Note: the PDK is modified. The flow below ran on IHP SG13G2 with a modified .lib file, in which the cells' delays, pin capacitances and power were randomly rescaled. The results are therefore not those of the original IHP SG13G2. The other PDK files (.lef, .gds, wire RC) are unchanged.

$ cat config.mk
export PLATFORM = ihp-sg13g2
export DESIGN_NAME = inventory_ctrl_flat
export DESIGN_NICKNAME = d
export VERILOG_FILES = /design/src/rtl/inv_pkg.sv /design/src/rtl/inventory_ctrl_if.sv /design/src/rtl/inv_alu.sv /design/src/rtl/inventory_ctrl.sv /design/src/flat_wrapper.sv
export SDC_FILE = /design/constraint.sdc
export NUM_CORES = 1
export LEC_CHECK = 0
export ABC_AREA = 1
export BUFFER_PORTS_ARGS = -buffer_cell sg13g2_buf_2
export CORE_ASPECT_RATIO = 1.4
export CORE_UTILIZATION = 60
export DETAILED_ROUTE_END_ITERATION = 10
export LIB_FILES = /design/modified/sg13g2_stdcell_typ_1p20V_25C.lib
export PLACE_DENSITY = 0.94
export SLEW_MARGIN = 25
export SYNTH_ARGS = -nofsm -noshare
export SYNTH_HDL_FRONTEND = slang
export SYNTH_SLANG_ARGS = --single-unit
$ cat constraint.sdc
create_clock -name clk -period 2.65 [get_ports clk]
set_input_delay 0.53 -clock clk [delete_from_list [all_inputs] [get_ports clk]]
set_output_delay 0.53 -clock clk [all_outputs]
set_load 0.005 [all_outputs]
$ cat src/rtl/inv_pkg.sv
// Shared types for the inventory transaction sequencer: command opcodes,
// response status codes and controller states.
package inv_pkg;

    typedef enum logic [1:0] {
        OP_ADD    = 2'd0,
        OP_REMOVE = 2'd1,
        OP_QUERY  = 2'd2,
        OP_CLEAR  = 2'd3
    } op_t;

    typedef enum logic [1:0] {
        ST_OK    = 2'd0,
        ST_SAT   = 2'd1,
        ST_UNDER = 2'd2,
        ST_RSVD  = 2'd3
    } status_t;

    typedef enum logic [1:0] {
        S_IDLE  = 2'd0,
        S_READ  = 2'd1,
        S_WRITE = 2'd2,
        S_RESP  = 2'd3
    } ctrl_state_t;

endpackage

$ cat src/rtl/inventory_ctrl_if.sv
// Command, memory-port and response bundle of the inventory controller.
// The slave side is the controller; the master side is the requester plus memory.
interface inventory_ctrl_if
    import inv_pkg::*;
#(
    parameter int AW = 8,
    parameter int DW = 8
) ();

    logic          cmd_valid;
    logic          cmd_ready;
    op_t           cmd_op;
    logic [AW-1:0] cmd_code;
    logic [DW-1:0] cmd_quant;

    logic          mem_set;
    logic [AW-1:0] mem_address;
    logic [DW-1:0] mem_value;
    logic [DW-1:0] mem_out;

    logic          rsp_valid;
    logic [DW-1:0] rsp_qty;
    status_t       rsp_status;
    logic          busy;

    modport master (
        output cmd_valid, cmd_op, cmd_code, cmd_quant, mem_out,
        input  cmd_ready, mem_set, mem_address, mem_value,
               rsp_valid, rsp_qty, rsp_status, busy
    );

    modport slave (
        input  cmd_valid, cmd_op, cmd_code, cmd_quant, mem_out,
        output cmd_ready, mem_set, mem_address, mem_value,
               rsp_valid, rsp_qty, rsp_status, busy
    );

endinterface

$ cat src/rtl/inv_alu.sv
// Combinational quantity update: saturating add, floor/reject remove,
// query and clear. new_qty equals stock whenever no write is requested.
module inv_alu
    import inv_pkg::*;
#(
    parameter int DW            = 8,
    parameter int STRICT_REMOVE = 0
) (
    input  logic [DW-1:0] stock,
    input  logic [DW-1:0] quant,
    input  op_t           op,
    output logic [DW-1:0] new_qty,
    output status_t       status,
    output logic          write_en
);

    logic [DW:0] sum;

    assign sum = {1'b0, stock} + {1'b0, quant};

    always_comb begin
        new_qty  = stock;
        status   = ST_OK;
        write_en = 1'b0;
        case (op)
            OP_ADD: begin
                write_en = 1'b1;
                if (sum[DW]) begin
                    new_qty = '1;
                    status  = ST_SAT;
                end else begin
                    new_qty = sum[DW-1:0];
                end
            end
            OP_REMOVE: begin
                if (quant <= stock) begin
                    new_qty  = stock - quant;
                    write_en = 1'b1;
                end else begin
                    status = ST_UNDER;
                    // lenient mode floors the entry; strict mode leaves it untouched
                    if (STRICT_REMOVE == 0) begin
                        new_qty  = '0;
                        write_en = 1'b1;
                    end
                end
            end
            OP_CLEAR: begin
                new_qty  = '0;
                write_en = 1'b1;
            end
            default: begin
                new_qty  = stock;
                write_en = 1'b0;
            end
        endcase
    end

endmodule

$ cat src/rtl/inventory_ctrl.sv
// Single-clock read-modify-write sequencer for the inventory memory.
// One command every four cycles: accept, read, write, respond.
//
//   state   | meaning
//   --------+---------------------------------------------------------
//   S_IDLE  | cmd_ready high, waiting for a command
//   S_READ  | address driven, stock captured, update precomputed
//   S_WRITE | mem_set pulsed (unless query / rejected remove)
//   S_RESP  | rsp_valid strobe with resulting quantity and status
module inventory_ctrl
    import inv_pkg::*;
#(
    parameter int AW            = 8,
    parameter int DW            = 8,
    parameter int STRICT_REMOVE = 0
) (
    input  logic          clk,
    input  logic          rst,
    inventory_ctrl_if.slave bus
);

    ctrl_state_t   state;
    op_t           op_q;
    logic [DW-1:0] quant_q;
    logic [DW-1:0] stock_q;
    logic [DW-1:0] value_q;
    logic [AW-1:0] addr_q;
    logic          set_q;
    status_t       status_q;
    logic          rsp_valid_q;
    logic [DW-1:0] rsp_qty_q;
    status_t       rsp_status_q;
    logic          busy_q;

    logic [DW-1:0] alu_new;
    status_t       alu_status;
    logic          alu_wen;

    // Update is computed from the live read data so the write strobe can be registered.
    inv_alu #(
        .DW            (DW),
        .STRICT_REMOVE (STRICT_REMOVE)
    ) u_alu (
        .stock    (bus.mem_out),
        .quant    (quant_q),
        .op       (op_q),
        .new_qty  (alu_new),
        .status   (alu_status),
        .write_en (alu_wen)
    );

    always_ff @(posedge clk) begin
        if (rst) begin
            state        <= S_IDLE;
            op_q         <= OP_ADD;
            quant_q      <= '0;
            stock_q      <= '0;
            value_q      <= '0;
            addr_q       <= '0;
            set_q        <= 1'b0;
            status_q     <= ST_OK;
            rsp_valid_q  <= 1'b0;
            rsp_qty_q    <= '0;
            rsp_status_q <= ST_OK;
            busy_q       <= 1'b0;
        end else begin
            case (state)
                S_IDLE: begin
                    rsp_valid_q <= 1'b0;
                    if (bus.cmd_valid) begin
                        op_q    <= bus.cmd_op;
                        addr_q  <= bus.cmd_code;
                        quant_q <= bus.cmd_quant;
                        busy_q  <= 1'b1;
                        state   <= S_READ;
                    end
                end
                S_READ: begin
                    stock_q  <= bus.mem_out;
                    value_q  <= alu_new;
                    status_q <= alu_status;
                    set_q    <= alu_wen;
                    state    <= S_WRITE;
                end
                S_WRITE: begin
                    set_q        <= 1'b0;
                    rsp_valid_q  <= 1'b1;
                    rsp_qty_q    <= set_q ? value_q : stock_q;
                    rsp_status_q <= status_q;
                    state        <= S_RESP;
                end
                S_RESP: begin
                    rsp_valid_q <= 1'b0;
                    busy_q      <= 1'b0;
                    addr_q      <= '0;
                    state       <= S_IDLE;
                end
                default: begin
                    state <= S_IDLE;
                end
            endcase
        end
    end

    // Reset masks ready and the write strobe in the same cycle it is asserted.
    assign bus.cmd_ready   = (state == S_IDLE) && !rst;
    assign bus.mem_set     = set_q && !rst;
    assign bus.mem_address = addr_q;
    assign bus.mem_value   = value_q;
    assign bus.rsp_valid   = rsp_valid_q;
    assign bus.rsp_qty     = rsp_qty_q;
    assign bus.rsp_status  = rsp_status_q;
    assign bus.busy        = busy_q;

endmodule

$ cat src/flat_wrapper.sv
// flat-port wrapper written by rule: the top's interface ports become plain ports
module inventory_ctrl_flat import inv_pkg::*;
#(
    parameter int AW            = 8,
    parameter int DW            = 8,
    parameter int STRICT_REMOVE = 0
)
  (clk, rst, bus_cmd_valid, bus_cmd_op, bus_cmd_code, bus_cmd_quant, bus_mem_out, bus_cmd_ready, bus_mem_set, bus_mem_address, bus_mem_value, bus_rsp_valid, bus_rsp_qty, bus_rsp_status, bus_busy);
  inventory_ctrl_if #(.AW(AW), .DW(DW)) bus_i ();
  input  logic clk;
  input  logic rst;
  input wire logic [$bits(bus_i.cmd_valid)-1:0] bus_cmd_valid;
  input wire logic [$bits(bus_i.cmd_op)-1:0] bus_cmd_op;
  input wire logic [$bits(bus_i.cmd_code)-1:0] bus_cmd_code;
  input wire logic [$bits(bus_i.cmd_quant)-1:0] bus_cmd_quant;
  input wire logic [$bits(bus_i.mem_out)-1:0] bus_mem_out;
  output wire logic [$bits(bus_i.cmd_ready)-1:0] bus_cmd_ready;
  output wire logic [$bits(bus_i.mem_set)-1:0] bus_mem_set;
  output wire logic [$bits(bus_i.mem_address)-1:0] bus_mem_address;
  output wire logic [$bits(bus_i.mem_value)-1:0] bus_mem_value;
  output wire logic [$bits(bus_i.rsp_valid)-1:0] bus_rsp_valid;
  output wire logic [$bits(bus_i.rsp_qty)-1:0] bus_rsp_qty;
  output wire logic [$bits(bus_i.rsp_status)-1:0] bus_rsp_status;
  output wire logic [$bits(bus_i.busy)-1:0] bus_busy;
  assign bus_i.cmd_valid = bus_cmd_valid;
  assign bus_i.cmd_op = bus_cmd_op;
  assign bus_i.cmd_code = bus_cmd_code;
  assign bus_i.cmd_quant = bus_cmd_quant;
  assign bus_i.mem_out = bus_mem_out;
  assign bus_cmd_ready = bus_i.cmd_ready;
  assign bus_mem_set = bus_i.mem_set;
  assign bus_mem_address = bus_i.mem_address;
  assign bus_mem_value = bus_i.mem_value;
  assign bus_rsp_valid = bus_i.rsp_valid;
  assign bus_rsp_qty = bus_i.rsp_qty;
  assign bus_rsp_status = bus_i.rsp_status;
  assign bus_busy = bus_i.busy;
  inventory_ctrl #(.AW(AW), .DW(DW), .STRICT_REMOVE(STRICT_REMOVE)) u_core (.clk(clk), .rst(rst), .bus(bus_i));
endmodule
$ cat ihp-sg13g2_excerpts/config.mk
# Some lines of ihp-sg13g2/config.mk
# A value set with ?= is a default, which the design's own settings replace.
export DONT_USE_CELLS += \
sg13g2_lgcp_1 \
sg13g2_sighold \
sg13g2_slgcp_1 \
sg13g2_dfrbp_2
export CORE_MARGIN ?= 17.5
export PLACE_DENSITY ?= 0.65
export MIN_ROUTING_LAYER    ?= Metal2
export MAX_ROUTING_LAYER    ?= Metal5
$ cat ihp-sg13g2_excerpts/tech.lef
# Some lines of ihp-sg13g2/lef/sg13g2_tech.lef
LAYER Metal2
  TYPE ROUTING ;
  DIRECTION VERTICAL ;
  PITCH 0.48 ;
  WIDTH 0.20 ;
END Metal2
LAYER Metal3
  TYPE ROUTING ;
  DIRECTION HORIZONTAL ;
  PITCH 0.42 ;
  WIDTH 0.20 ;
END Metal3
LAYER Metal4
  TYPE ROUTING ;
  DIRECTION VERTICAL ;
  PITCH 0.48 ;
  WIDTH 0.20 ;
END Metal4
LAYER Metal5
  TYPE ROUTING ;
  DIRECTION HORIZONTAL ;
  PITCH 0.42 ;
  WIDTH 0.20 ;
END Metal5
# Some lines of ihp-sg13g2/lef/sg13g2_stdcell.lef
SITE CoreSite
  CLASS CORE ;
  SIZE 0.48 BY 3.78 ;
END CoreSite
$ cat ihp-sg13g2_excerpts/setRC.tcl
# Some lines of ihp-sg13g2/setRC.tcl
# Resistance in kohm and capacitance in pF, per um of wire. Final timing uses extracted values instead.
set_layer_rc -layer Metal2 -resistance 2.53519E-03 -capacitance 1.69121E-04
set_layer_rc -layer Metal3 -resistance 1.54329E-03 -capacitance 1.82832E-04
set_layer_rc -layer Metal4 -resistance 6.31424E-04 -capacitance 1.66454E-04
set_layer_rc -layer Metal5 -resistance 6.84051E-04 -capacitance 8.57431E-05
set_wire_rc -signal -resistance 2.07259E-03 -capacitance 1.73072E-04
set_wire_rc -clock -resistance 2.48603E-03 -capacitance 1.44812E-04
$ cat ihp-sg13g2_excerpts/modified/cells.lib
/* modified .lib (not the original values) */
/* Excerpt of the modified library that the flow read. It holds, for a selection of cell families,
   the type with the most total area after synthesis. It also covers part of the worst setup path
   after layout. Some of that path's arcs have their delay table, with only the index points near
   the path's slews and loads. Of an arc's conditions, only those that set its delay on the path are
   kept. The other tables are samples, cut to their first index points. Everything else is left out.
   */
/* /design/modified/sg13g2_stdcell_typ_1p20V_25C.lib (modified) */
library (sg13g2_stdcell_typ_1p20V_25C) {
  delay_model : table_lookup;
  capacitive_load_unit (1,pf);
  leakage_power_unit : "1pW";
  time_unit : "1ns";
  voltage_unit : "1V";
  nom_voltage : 1.2;
  power_lut_template (POWER_7x7ds1) {
    variable_1 : input_transition_time;
    variable_2 : total_output_net_capacitance;
  }
  lu_table_template (TIMING_DELAY_7x7ds1) {
    variable_1 : input_net_transition;
    variable_2 : total_output_net_capacitance;
  }
  power_lut_template (passive_POWER_7x1ds1) {
    variable_1 : input_transition_time;
  }
  cell (sg13g2_a21o_1) {
    area : 12.7008;
    pin (X) {
      direction : "output";
      function : "((A1*A2)+B1)";
      max_capacitance : 0.3;
      timing () {
        related_pin : "A1";
        timing_sense : positive_unate;
        timing_type : combinational;
        when : "!B1";
        cell_fall (TIMING_DELAY_7x7ds1) {
          index_1 ("0.0186, 0.0966, 0.174");
          index_2 ("0.001, 0.0234");
          values ( \
            "0.0929516, 0.157227", \
            "0.123133, 0.188092", \
            "0.143423, 0.210162" \
          );
        }
      }
    }
    pin (A1) {
      direction : "input";
      capacitance : 0.00244582;
    }
    pin (A2) {
      direction : "input";
      capacitance : 0.00252661;
    }
    pin (B1) {
      direction : "input";
      capacitance : 0.00236847;
    }
  }
  cell (sg13g2_a21oi_1) {
    area : 9.072;
    cell_leakage_power : 177.439;
    pin (Y) {
      direction : "output";
      function : "!((A1*A2)+B1)";
      max_capacitance : 0.3;
    }
    pin (A1) {
      direction : "input";
      capacitance : 0.00271253;
    }
    pin (A2) {
      direction : "input";
      capacitance : 0.00274454;
    }
    pin (B1) {
      direction : "input";
      capacitance : 0.00259046;
    }
  }
  cell (sg13g2_and2_1) {
    area : 9.072;
    cell_leakage_power : 114.216;
    pin (X) {
      direction : "output";
      function : "(A*B)";
      max_capacitance : 0.3;
      timing () {
        related_pin : "A";
        timing_sense : positive_unate;
        timing_type : combinational;
        cell_rise (TIMING_DELAY_7x7ds1) {
          index_1 ("0.0186, 0.0966");
          index_2 ("0.001, 0.0234, 0.039");
          values ( \
            "0.0563529, 0.11482, 0.151967", \
            "0.0837141, 0.143008, 0.180091" \
          );
        }
      }
    }
    pin (A) {
      direction : "input";
      capacitance : 0.00279682;
    }
    pin (B) {
      direction : "input";
      capacitance : 0.00278973;
    }
  }
  cell (sg13g2_buf_1) {
    area : 7.2576;
    cell_leakage_power : 124.658;
    pin (X) {
      direction : "output";
      function : "A";
      max_capacitance : 0.3;
      timing () {
        related_pin : "A";
        timing_sense : positive_unate;
        timing_type : combinational;
        cell_rise (TIMING_DELAY_7x7ds1) {
          index_1 ("0.0186, 0.0966");
          index_2 ("0.001, 0.0234, 0.039");
          values ( \
            "0.0601381, 0.139531, 0.192258", \
            "0.100399, 0.180566, 0.233379" \
          );
        }
      }
    }
    pin (A) {
      direction : "input";
      capacitance : 0.00224076;
    }
  }
  cell (sg13g2_dfrbpq_1) {
    area : 48.9888;
    cell_leakage_power : 816.826;
    pin (Q) {
      direction : "output";
      function : "IQ";
      max_capacitance : 0.3;
      timing () {
        related_pin : "CLK";
        timing_sense : non_unate;
        timing_type : rising_edge;
        cell_rise (TIMING_DELAY_7x7ds1) {
          index_1 ("0.0186, 0.0966, 0.174");
          index_2 ("0.001, 0.0234");
          values ( \
            "0.173506, 0.245927", \
            "0.21521, 0.288269", \
            "0.243703, 0.316628" \
          );
        }
      }
    }
    pin (CLK) {
      direction : "input";
      capacitance : 0.00310204;
      internal_power () {
        rise_power (passive_POWER_7x1ds1) {
          index_1 ("0.0186, 0.0966, 0.174");
          values ( \
            "0.0164597, 0.0158841, 0.0159235" \
          );
        }
      }
    }
    pin (D) {
      direction : "input";
      capacitance : 0.00158997;
    }
    pin (RESET_B) {
      direction : "input";
      capacitance : 0.00569706;
    }
    ff (IQ,IQN) {
      clear : "RESET_B'";
      clocked_on : "CLK";
      next_state : "D";
    }
  }
  cell (sg13g2_inv_1) {
    area : 5.4432;
    cell_leakage_power : 52.2927;
    pin (Y) {
      direction : "output";
      function : "!(A)";
      max_capacitance : 0.3;
      timing () {
        related_pin : "A";
        timing_sense : negative_unate;
        timing_type : combinational;
        cell_rise (TIMING_DELAY_7x7ds1) {
          index_1 ("0.0186, 0.0966");
          index_2 ("0.001, 0.0234");
          values ( \
            "0.0180969, 0.0747093", \
            "0.0350534, 0.112094" \
          );
        }
      }
      internal_power () {
        related_pin : "A";
        rise_power (POWER_7x7ds1) {
          index_1 ("0.0186, 0.0966, 0.174");
          index_2 ("0.001, 0.0234, 0.039");
          values ( \
            "0.00200425, 0.00257734, 0.00256946", \
            "0.00200365, 0.00225832, 0.00235951", \
            "0.00224585, 0.0021848, 0.00224593" \
          );
        }
      }
    }
    pin (A) {
      direction : "input";
      capacitance : 0.00243733;
    }
  }
  cell (sg13g2_nand2_1) {
    area : 7.2576;
    cell_leakage_power : 106.432;
    pin (Y) {
      direction : "output";
      function : "!(A*B)";
      max_capacitance : 0.3;
      timing () {
        related_pin : "A";
        timing_sense : negative_unate;
        timing_type : combinational;
        cell_fall (TIMING_DELAY_7x7ds1) {
          index_1 ("0.0186, 0.0966, 0.174");
          index_2 ("0.001, 0.0234, 0.039");
          values ( \
            "0.022009, 0.0906237, 0.137155", \
            "0.0386398, 0.120887, 0.168029", \
            "0.0480141, 0.146875, 0.197239" \
          );
        }
      }
      internal_power () {
        related_pin : "B";
        rise_power (POWER_7x7ds1) {
          index_1 ("0.0186, 0.0966, 0.174");
          index_2 ("0.001, 0.0234, 0.039");
          values ( \
            "0.00283886, 0.00305358, 0.00301766", \
            "0.00261685, 0.00285547, 0.00286303", \
            "0.00278616, 0.00276572, 0.00281973" \
          );
        }
      }
    }
    pin (A) {
      direction : "input";
      capacitance : 0.00300137;
    }
    pin (B) {
      direction : "input";
      capacitance : 0.00309724;
    }
  }
  cell (sg13g2_nor2_1) {
    area : 7.2576;
    cell_leakage_power : 143.458;
    pin (Y) {
      direction : "output";
      function : "!(A+B)";
      max_capacitance : 0.3;
      timing () {
        related_pin : "B";
        timing_sense : negative_unate;
        timing_type : combinational;
        cell_rise (TIMING_DELAY_7x7ds1) {
          index_1 ("0.0186, 0.0966");
          index_2 ("0.001, 0.0234, 0.039, 0.0648");
          values ( \
            "0.034026, 0.161169, 0.247658, 0.389936", \
            "0.0559856, 0.19506, 0.281646, 0.424472" \
          );
        }
      }
    }
    pin (A) {
      direction : "input";
      capacitance : 0.00310149;
    }
    pin (B) {
      direction : "input";
      capacitance : 0.00297744;
    }
  }
  cell (sg13g2_o21ai_1) {
    area : 9.072;
    cell_leakage_power : 160.833;
    pin (Y) {
      direction : "output";
      function : "!((A1+A2)*B1)";
      max_capacitance : 0.3;
      timing () {
        related_pin : "A1";
        timing_sense : negative_unate;
        timing_type : combinational;
        cell_rise (TIMING_DELAY_7x7ds1) {
          index_1 ("0.0186, 0.0966, 0.174");
          index_2 ("0.001, 0.0234");
          values ( \
            "0.0748625, 0.250462", \
            "0.10679, 0.286756", \
            "0.12755, 0.317817" \
          );
        }
      }
    }
    pin (A1) {
      direction : "input";
      capacitance : 0.00320297;
    }
    pin (A2) {
      direction : "input";
      capacitance : 0.00317357;
    }
    pin (B1) {
      direction : "input";
      capacitance : 0.00304915;
    }
  }
  cell (sg13g2_tiehi) {
    area : 7.2576;
    cell_leakage_power : 49.9368;
    pin (L_HI) {
      direction : "output";
      function : "1";
    }
  }
  cell (sg13g2_xnor2_1) {
    area : 14.5152;
    cell_leakage_power : 229.825;
    pin (Y) {
      direction : "output";
      function : "!(A^B)";
      max_capacitance : 0.3;
      timing () {
        related_pin : "A";
        timing_sense : non_unate;
        timing_type : combinational;
        cell_rise (TIMING_DELAY_7x7ds1) {
          index_1 ("0.0186, 0.0966");
          index_2 ("0.001, 0.0234");
          values ( \
            "0.0473246, 0.162181", \
            "0.0712859, 0.190167" \
          );
        }
      }
    }
    pin (A) {
      direction : "input";
      capacitance : 0.00601532;
    }
    pin (B) {
      direction : "input";
      capacitance : 0.00544449;
    }
  }
}
# results with the modified .lib
* Yosys cells after proc, flatten, opt, wreduce, memory -nomap -nowiden
Index checks and enable logic that the tools add are counted.
** Word-level totals
- Register bits after elaboration :: 51
- Bits in latches :: 0
- RAM bits :: 0
- ROM bits :: 0
- Input port bits :: 29
- Output and inout port bits :: 30
- Logic and storage cells :: 49
- Memories kept :: 0
** Operators by class
- $add $sub $neg :: 2
- Multipliers :: 0
- Divide/modulo/power cells :: 0
- Order comparisons :: 1
- Eq/ne operators :: 6
- Shifts and indexed selects :: 0
- Muxes and demuxes :: 16
- Bitwise operators :: 0
- Reduce and logical (&&, ||, !) cells :: 12
** Operators by type and width (count)
- 8-bit two-way mux :: 4
- 8-bit case mux with 3 select lines :: 1
- 8-bit case mux with 2 select lines :: 1
- 8-bit by 8-bit adder with 9-bit output :: 1
- 8-bit <= comparator :: 1
- 2-bit case mux with 4 select lines :: 1
- 8-bit subtractor :: 1
- 2-bit equality test (second input constant) :: 3
- 1-bit case mux with 2 select lines :: 3
- 2-bit nonzero test :: 3
- 2-bit by 1-bit equality test with 1-bit output (second input constant) :: 2
- 2-bit zero test :: 2
- 2-bit two-way mux :: 2
- 2-bit case mux with 2 select lines :: 1
- 2-bit AND reduction :: 2
- 1-bit two-way mux :: 3
- 3-bit OR reduction :: 1
- 1-bit logical AND :: 2
- 2-bit inequality test (second input constant) :: 1
- 2-bit OR reduction :: 1
- 1-bit zero test :: 1

* Longest topological paths before layout
- Word-level depth :: 4
- Mapped depth :: 22
- Mapped depth without buffers :: 22

* Modules after synthesis
A second synthesis with hierarchy kept.
** Unflattened totals
- Cells, all modules :: 425
- Area total of the unflattened synthesis :: 5660.9 um2
** By module, submodules not included
- inventory_ctrl :: instances 1, cells an instance 273, area each 4419.9 um2
- inv_alu :: instances 1, cells an instance 152, area each 1241.0 um2

* Worst setup path after synthesis
Ideal clock, no wire load.
- Path type :: input port to flip-flop
- From :: input bus_mem_out[1]
- To :: register u_core.value_q[1] (netlist: u_core.bus.mem_value[1])
- Library setup time :: 0.126 ns
- Arrival time :: 1.227 ns
- Setup slack :: 1.297 ns
- Stages on the path :: 20
- Cell sequence :: nand2b_2 > nand2_2 > nand2_2 > nand2_2 > nand2_1 > nand2_2 > nand2_2 > nand2_2 > nand2_1 > nand2_2 > nand2_2 > nand2_2 > nand2_1 > nand3b_1 > nand3_1 > inv_2 > nand2_1 > nand3_1 > nand2_1 > inv_1
** On the way
- Word-level cells in the longest chain between the ends :: 3
** Ends and longest elaborated chain
- start: declaration :: RTL line flat_wrapper.sv:16 : input wire logic [$bits(bus_i.mem_out)-1:0] bus_mem_out;
- 8-bit subtractor, or another cell as far along :: RTL line inv_alu.sv:37 : new_qty = stock - quant;
- 8-bit two-way mux, on equally long branches :: RTL line inv_alu.sv:36, inv_alu.sv:28
- 8-bit case mux with 3 select lines (*) :: RTL line inv_alu.sv:25 : case (op)
- end signal: assignment :: RTL line inventory_ctrl.sv:80 : value_q <= alu_new;
- end: declaration :: RTL line inventory_ctrl.sv:26 : logic [DW-1:0] value_q;
Every way passes the cells marked *; elsewhere a longest branch is shown, timed or not.
A chain may end at the register's enable or synchronous reset.

* Final worst setup path
- From :: register u_core.state[0]
- To :: register u_core.addr_q[5] (netlist: u_core.bus.mem_address[5])
** On the way
- Word-level cells in the longest chain between the ends :: 3
** Ends and longest elaborated chain
- start: declaration :: RTL line inventory_ctrl.sv:22 : ctrl_state_t state;
- start signal: assignment :: RTL line inventory_ctrl.sv:54 : state <= S_IDLE;
- start signal: assignment :: RTL line inventory_ctrl.sv:75 : state <= S_READ;
- start signal: assignment :: RTL line inventory_ctrl.sv:83 : state <= S_WRITE;
- 2-bit equality test / 2-bit zero test (equally long branches) :: RTL line inventory_ctrl.sv:67 : case (state)
- 2-bit nonzero test (no source line) / 2-bit inequality test (equally long branches)
- 2-bit AND reduction (no source line)
- end signal: assignment :: RTL line inventory_ctrl.sv:72 : addr_q <= bus.cmd_code;
- end: declaration :: RTL line inventory_ctrl.sv:27 : logic [AW-1:0] addr_q;
Several ways; a longest one is shown, not always the timed one.

* Use of the excerpt's cells after synthesis
** Cells by type
- dfrbpq_1 :: count 51, area of all instances 2498.4 um2
- nand2_1 :: count 71, area of all instances 515.3 um2
- inv_1 :: count 79, area of all instances 430.0 um2
- o21ai_1 :: count 40, area of all instances 362.9 um2
- a21oi_1 :: count 30, area of all instances 272.2 um2
- a21o_1 :: count 19, area of all instances 241.3 um2
- xnor2_1 :: count 6, area of all instances 87.1 um2
- buf_1 :: count 9, area of all instances 65.3 um2
- nor2_1 :: count 7, area of all instances 50.8 um2
- and2_1 :: count 2, area of all instances 18.1 um2
- tiehi :: count 1, area of all instances 7.3 um2
- other types (12) :: count 80, area of all instances 801.9 um2
- all cells :: count 395, area of all instances 5350.6 um2

* Cell delays on the worst setup path of the routed design
Loads are pin plus wire capacitance. Wire resistance can move a delay away from a plain table lookup.
** Launch
- Path type :: flip-flop to flip-flop
- Launch clock arrival :: 0.2909 ns
** Arcs
- dfrbpq_1 :: arc CLK -> Q, edges rise -> rise, input wire delay 0.0000 ns, input transition 0.0605 ns, fanout 3, load capacitance 0.0129 pF, arc delay 0.2345 ns
- inv_1 :: arc A -> Y, edges rise -> fall, input wire delay 0.0001 ns, input transition 0.0679 ns, fanout 3, load capacitance 0.0136 pF, arc delay 0.0622 ns
- nor2_1 :: arc B -> Y, edges fall -> rise, input wire delay 0.0001 ns, input transition 0.0496 ns, fanout 7, load capacitance 0.0366 pF, arc delay 0.2472 ns
- inv_1 :: arc A -> Y, edges rise -> fall, input wire delay 0.0009 ns, input transition 0.2977 ns, fanout 7, load capacitance 0.0243 pF, arc delay 0.1720 ns
- buf_1 :: arc A -> X, edges fall -> fall, input wire delay 0.0001 ns, input transition 0.1203 ns, fanout 7, load capacitance 0.0324 pF, arc delay 0.2042 ns
- nand3_1 :: arc B -> Y, edges fall -> rise, input wire delay 0.0005 ns, input transition 0.1289 ns, fanout 3, load capacitance 0.0132 pF, arc delay 0.0810 ns
- buf_1 :: arc A -> X, edges rise -> rise, input wire delay 0.0002 ns, input transition 0.0669 ns, fanout 7, load capacitance 0.0302 pF, arc delay 0.1877 ns
- nand2_1 :: arc A -> Y, edges rise -> fall, input wire delay 0.0007 ns, input transition 0.1562 ns, fanout 1, load capacitance 0.0045 pF, arc delay 0.0607 ns
- a21o_1 :: arc A1 -> X, edges fall -> fall, input wire delay 0.0000 ns, input transition 0.0439 ns, fanout 1, load capacitance 0.0027 pF, arc delay 0.1076 ns
- inv_1 :: arc A -> Y, edges fall -> rise, input wire delay 0.0000 ns, input transition 0.0284 ns, fanout 1, load capacitance 0.0077 pF, arc delay 0.0379 ns
** At the end point
- Arrival time :: 1.6886 ns
- Required time :: 2.8130 ns
- Setup slack :: 1.1244 ns

# results with the modified .lib
==> key figures <==
Die
  • Placeable Area: 8680 µm²
  • Initial core utilization: 0.616
  • Die area: 16800 µm²
  • IO Pins: 59
  • Die height: 147 µm
  • Die X: 115 µm
  • Core Rows: 29
  • N_taps: 0

Power and ir drop
  • Comb pwr share: 0.138
  • Pint: 2.01 mW
  • Leak: 186 nW
  • Switching share of power: 0.160
  • Clock power frac: 0.149
  • Sw Pwr: 0.384 mW
  • Worst VDD drop: 4.95 mV
  • PwrDens: 372 nW/µm²
  • Sequential Power Share: 0.713

STA
  • RSZ-0062 raised after global routing: false
  • Pins Over Slew Limit: 0
  • Pins over their fanout limit: 0
  • Final Hold Viols: 0
  • Tcrit/Tclk final: 0.576
  • Sum of negative setup slack: 0 ns
  • Worst-Margin Slew: 0.298 ns
  • Final setup fails: 0
  • Skew final: 0.00528 ns
  • Fmax: 655 MHz
  • Relative max-transition margin: 0.881
  • Final min period: 1.53 ns

Final layout
  • Util after Layout: 0.743
  • Layout net count: 547
  • Fraction of layout cells with a size suffix above 1: 0.203
  • Most frequent cells in the layout: 79 x inv_1, 71 x nand2_1, 58 x buf_2
  • Diode count: 0
  • Most common cell after layout, fill and taps aside: inv_1
  • Area overhead of the layout relative to synthesis: 20.6%

Route
  • Routed Antenna Nets: 0
  • Routed vias: 2698
  • Number of detailed-route iterations in the first pass: 4
  • Drt initial violations: 198
  • DRC Markers: 0
  • Metal4 routed WL: 748 µm
  • Via density per instance: 5.18
  • Metal2 WL: 5.73 mm
  • Routed WL per cell: 18.9 µm
  • Metal3 routed WL: 3.32 mm
  • Detailed Route WL: 9.83 mm

GRT
  • Largest net degree at the start of global routing: 9
  • Global-route wire length before repair: 16.4 mm
  • Vias in the first global route: 2711
  • Initial antenna violation count: 0
  • GRT Residual Overflow: 0
  • All-Layer GR Usage: 0.0864

Placed design
  • GPL Wtd Cong: 0.481
  • Post-DP HPWL: 8.06 mm
  • PortBufs: 58

Setup path
  • Critical path fanouts, max: 7
  • Crit path max-delay family: buffers and inverters
  • Crit end category: flip-flop
  • Worst Path Arrival: 1.69 ns
  • Slowest-stage cell, CP: nor2_1
  • Worst path required time: 2.81 ns
  • Crit start category: flip-flop
  • Crit path buffers/inverters: 5
  • Most common cell on crit path: inv_1
  • Crit-path cells: inv_1, nor2_1, inv_1, buf_1, nand3_1, buf_1, nand2_1, a21o_1, inv_1
  • WS Path Type: flip-flop to flip-flop
  • Critical Path Max Stage Delay: 0.25 ns

Status
  • Status: completed

Min path
  • Hold Crit Class: flip-flop to flip-flop

Clocking
  • CTS Hold Bufs: 0
  • Clock root buffer: buf_4
  • Worst-Skew Late Latency: 0.29 ns
  • CTS H-Tree Depth: 3
  • CTS tree: done
  • Sink Count: 51
  • TritonCTS Buffers: 9
  • Clk slew on worst S/H paths: 0.06 ns
  • Clock buffer depth: 2
  • Postcts setup bufs: 0
  • PostCTS Resize Cnt: 0

Synth
  • Yosys reg bits: 51
  • Synth top area share: 0.467
  • Avg Cell Area, Syn: 13.5 µm²
  • Number of library cell types mapped by synthesis: 23
  • Synthesized area: 5350 µm²
  • Synth warnings: 1
  • Sequential area share after synthesis: 0.467
  • Yosys top cell by area: dfrbpq_1
  • Synth area leaders: dfrbpq_1 47%, nand2_1 9.6%, inv_1 8.0%, o21ai_1 6.8%, nand2_2 5.5%
  • Synth Instances: 395

Run
  • Max Cap Viol: 0
==> path summary, 6_finish.rpt <==
path,slack (ns),cells after the start,to,start
hold reg to reg,0.31,2,u_core.bus.rsp_status[0]$_SDFFE_PP0P_,u_core.bus.rsp_status[0]$_SDFFE_PP0P_
setup / recovery,1.12,9,u_core.bus.mem_address[5]$_SDFFE_PP0P_,u_core.state[0]$_SDFFE_PP0P_
hold / removal,0.31,2,u_core.bus.rsp_status[0]$_SDFFE_PP0P_,u_core.bus.rsp_status[0]$_SDFFE_PP0P_
setup reg to reg,1.12,9,u_core.bus.mem_address[5]$_SDFFE_PP0P_,u_core.state[0]$_SDFFE_PP0P_
==> metrics by stage <==
| stage | cells | hold WS, ns | instance area, µm² | power, mW | worst slack [ns] |
|---|---|---|---|---|---|
| 2_1_floorplan | 445 | 0.283 | 5710 | 1.96 | 1.30 |
| 3_3_place_gp | 507 | 0.292 | 6250 | 2.05 | 1.09 |
| 3_5_place_dp | 507 | 0.296 | 6250 | 2.06 | 1.04 |
| 4_1_cts | 521 | 0.316 | 6450 | 2.41 | 1.12 |
| 5_1_grt | 521 | 0.337 | 6450 | 2.49 | 0.947 |
| 6_report | 521 | 0.311 | 6450 | 2.40 | 1.12 |
==> kinds of logic (layout without fill, tap and decap cells) <==
group                     count (synthesis)  count (layout)  share of synthesized area
AOI/OAI and AO/OA                        90              90                      0.166
xor gates and xnor gates                  9               9                     0.0244
buffers and inverters                    98             174                      0.110
DFF                                      51              51                      0.467
other                                     1              51                    0.00136
and+or+nand+nor                         146             146                      0.232
==> metal layers <==
layer / GRT usage / share of wire
Metal4: 0.000819 / 0.076
Metal3: 0.109 / 0.34
Metal5: 0 / 0.0039
Metal2: 0.249 / 0.58
==> power groups by stage <==
stage / sequential, mW / combinational, mW / clock, mW
2_1_floorplan: 1.73 / 0.235 / 0
3_3_place_gp: 1.73 / 0.315 / 0
3_5_place_dp: 1.74 / 0.329 / 0
4_1_cts: 1.71 / 0.332 / 0.368
5_1_grt: 1.71 / 0.374 / 0.402
6_report: 1.71 / 0.332 / 0.357
==> synth_stat cells <==
library cell / instances
a21o_1: 19
a21oi_1: 30
a22oi_1: 1
and2_1: 2
buf_1: 9
buf_2: 2
buf_4: 2
dfrbpq_1: 51
inv_1: 79
inv_2: 6
nand2_1: 71
nand2_2: 27
nand2b_1: 6
nand2b_2: 1
nand3_1: 28
nand3b_1: 1
nor2_1: 7
nor2b_1: 1
nor3_1: 2
o21ai_1: 40
tiehi: 1
xnor2_1: 6
xor2_1: 3
==> area by class of cell <==
type / instances / area [µm²]
flip-flops and latches: 51 / 2500
multi-input cells: 245 / 2260
fillers: 412 / 2230
repair buffers: 75 / 650
inverters: 85 / 474
tie cells: 51 / 370
clock buffers: 14 / 203
==> sequential cells by signal, summed over array words and instances (netlist names) <==
| register | cells |
|---|---|
| u_core.bus.mem_address | 8 |
| u_core.bus.mem_value | 8 |
| u_core.bus.rsp_qty | 8 |
| u_core.quant_q | 8 |
| u_core.stock_q | 8 |
| u_core.bus.rsp_status | 2 |
| u_core.op_q | 2 |
| u_core.state | 2 |
| u_core.status_q | 2 |
| u_core.bus.busy | 1 |
| u_core.bus.rsp_valid | 1 |
| u_core.set_q | 1 |
==> worst reg2reg max path: stages, from the launching register on <==
cell	delay (ns)
dfrbpq_1	0.23
inv_1	0.06
nor2_1	0.25
inv_1	0.17
buf_1	0.20
nand3_1	0.08
buf_1	0.19
nand2_1	0.06
a21o_1	0.11
inv_1	0.04
No activity file was read; power rests on OpenSTA's default activity.
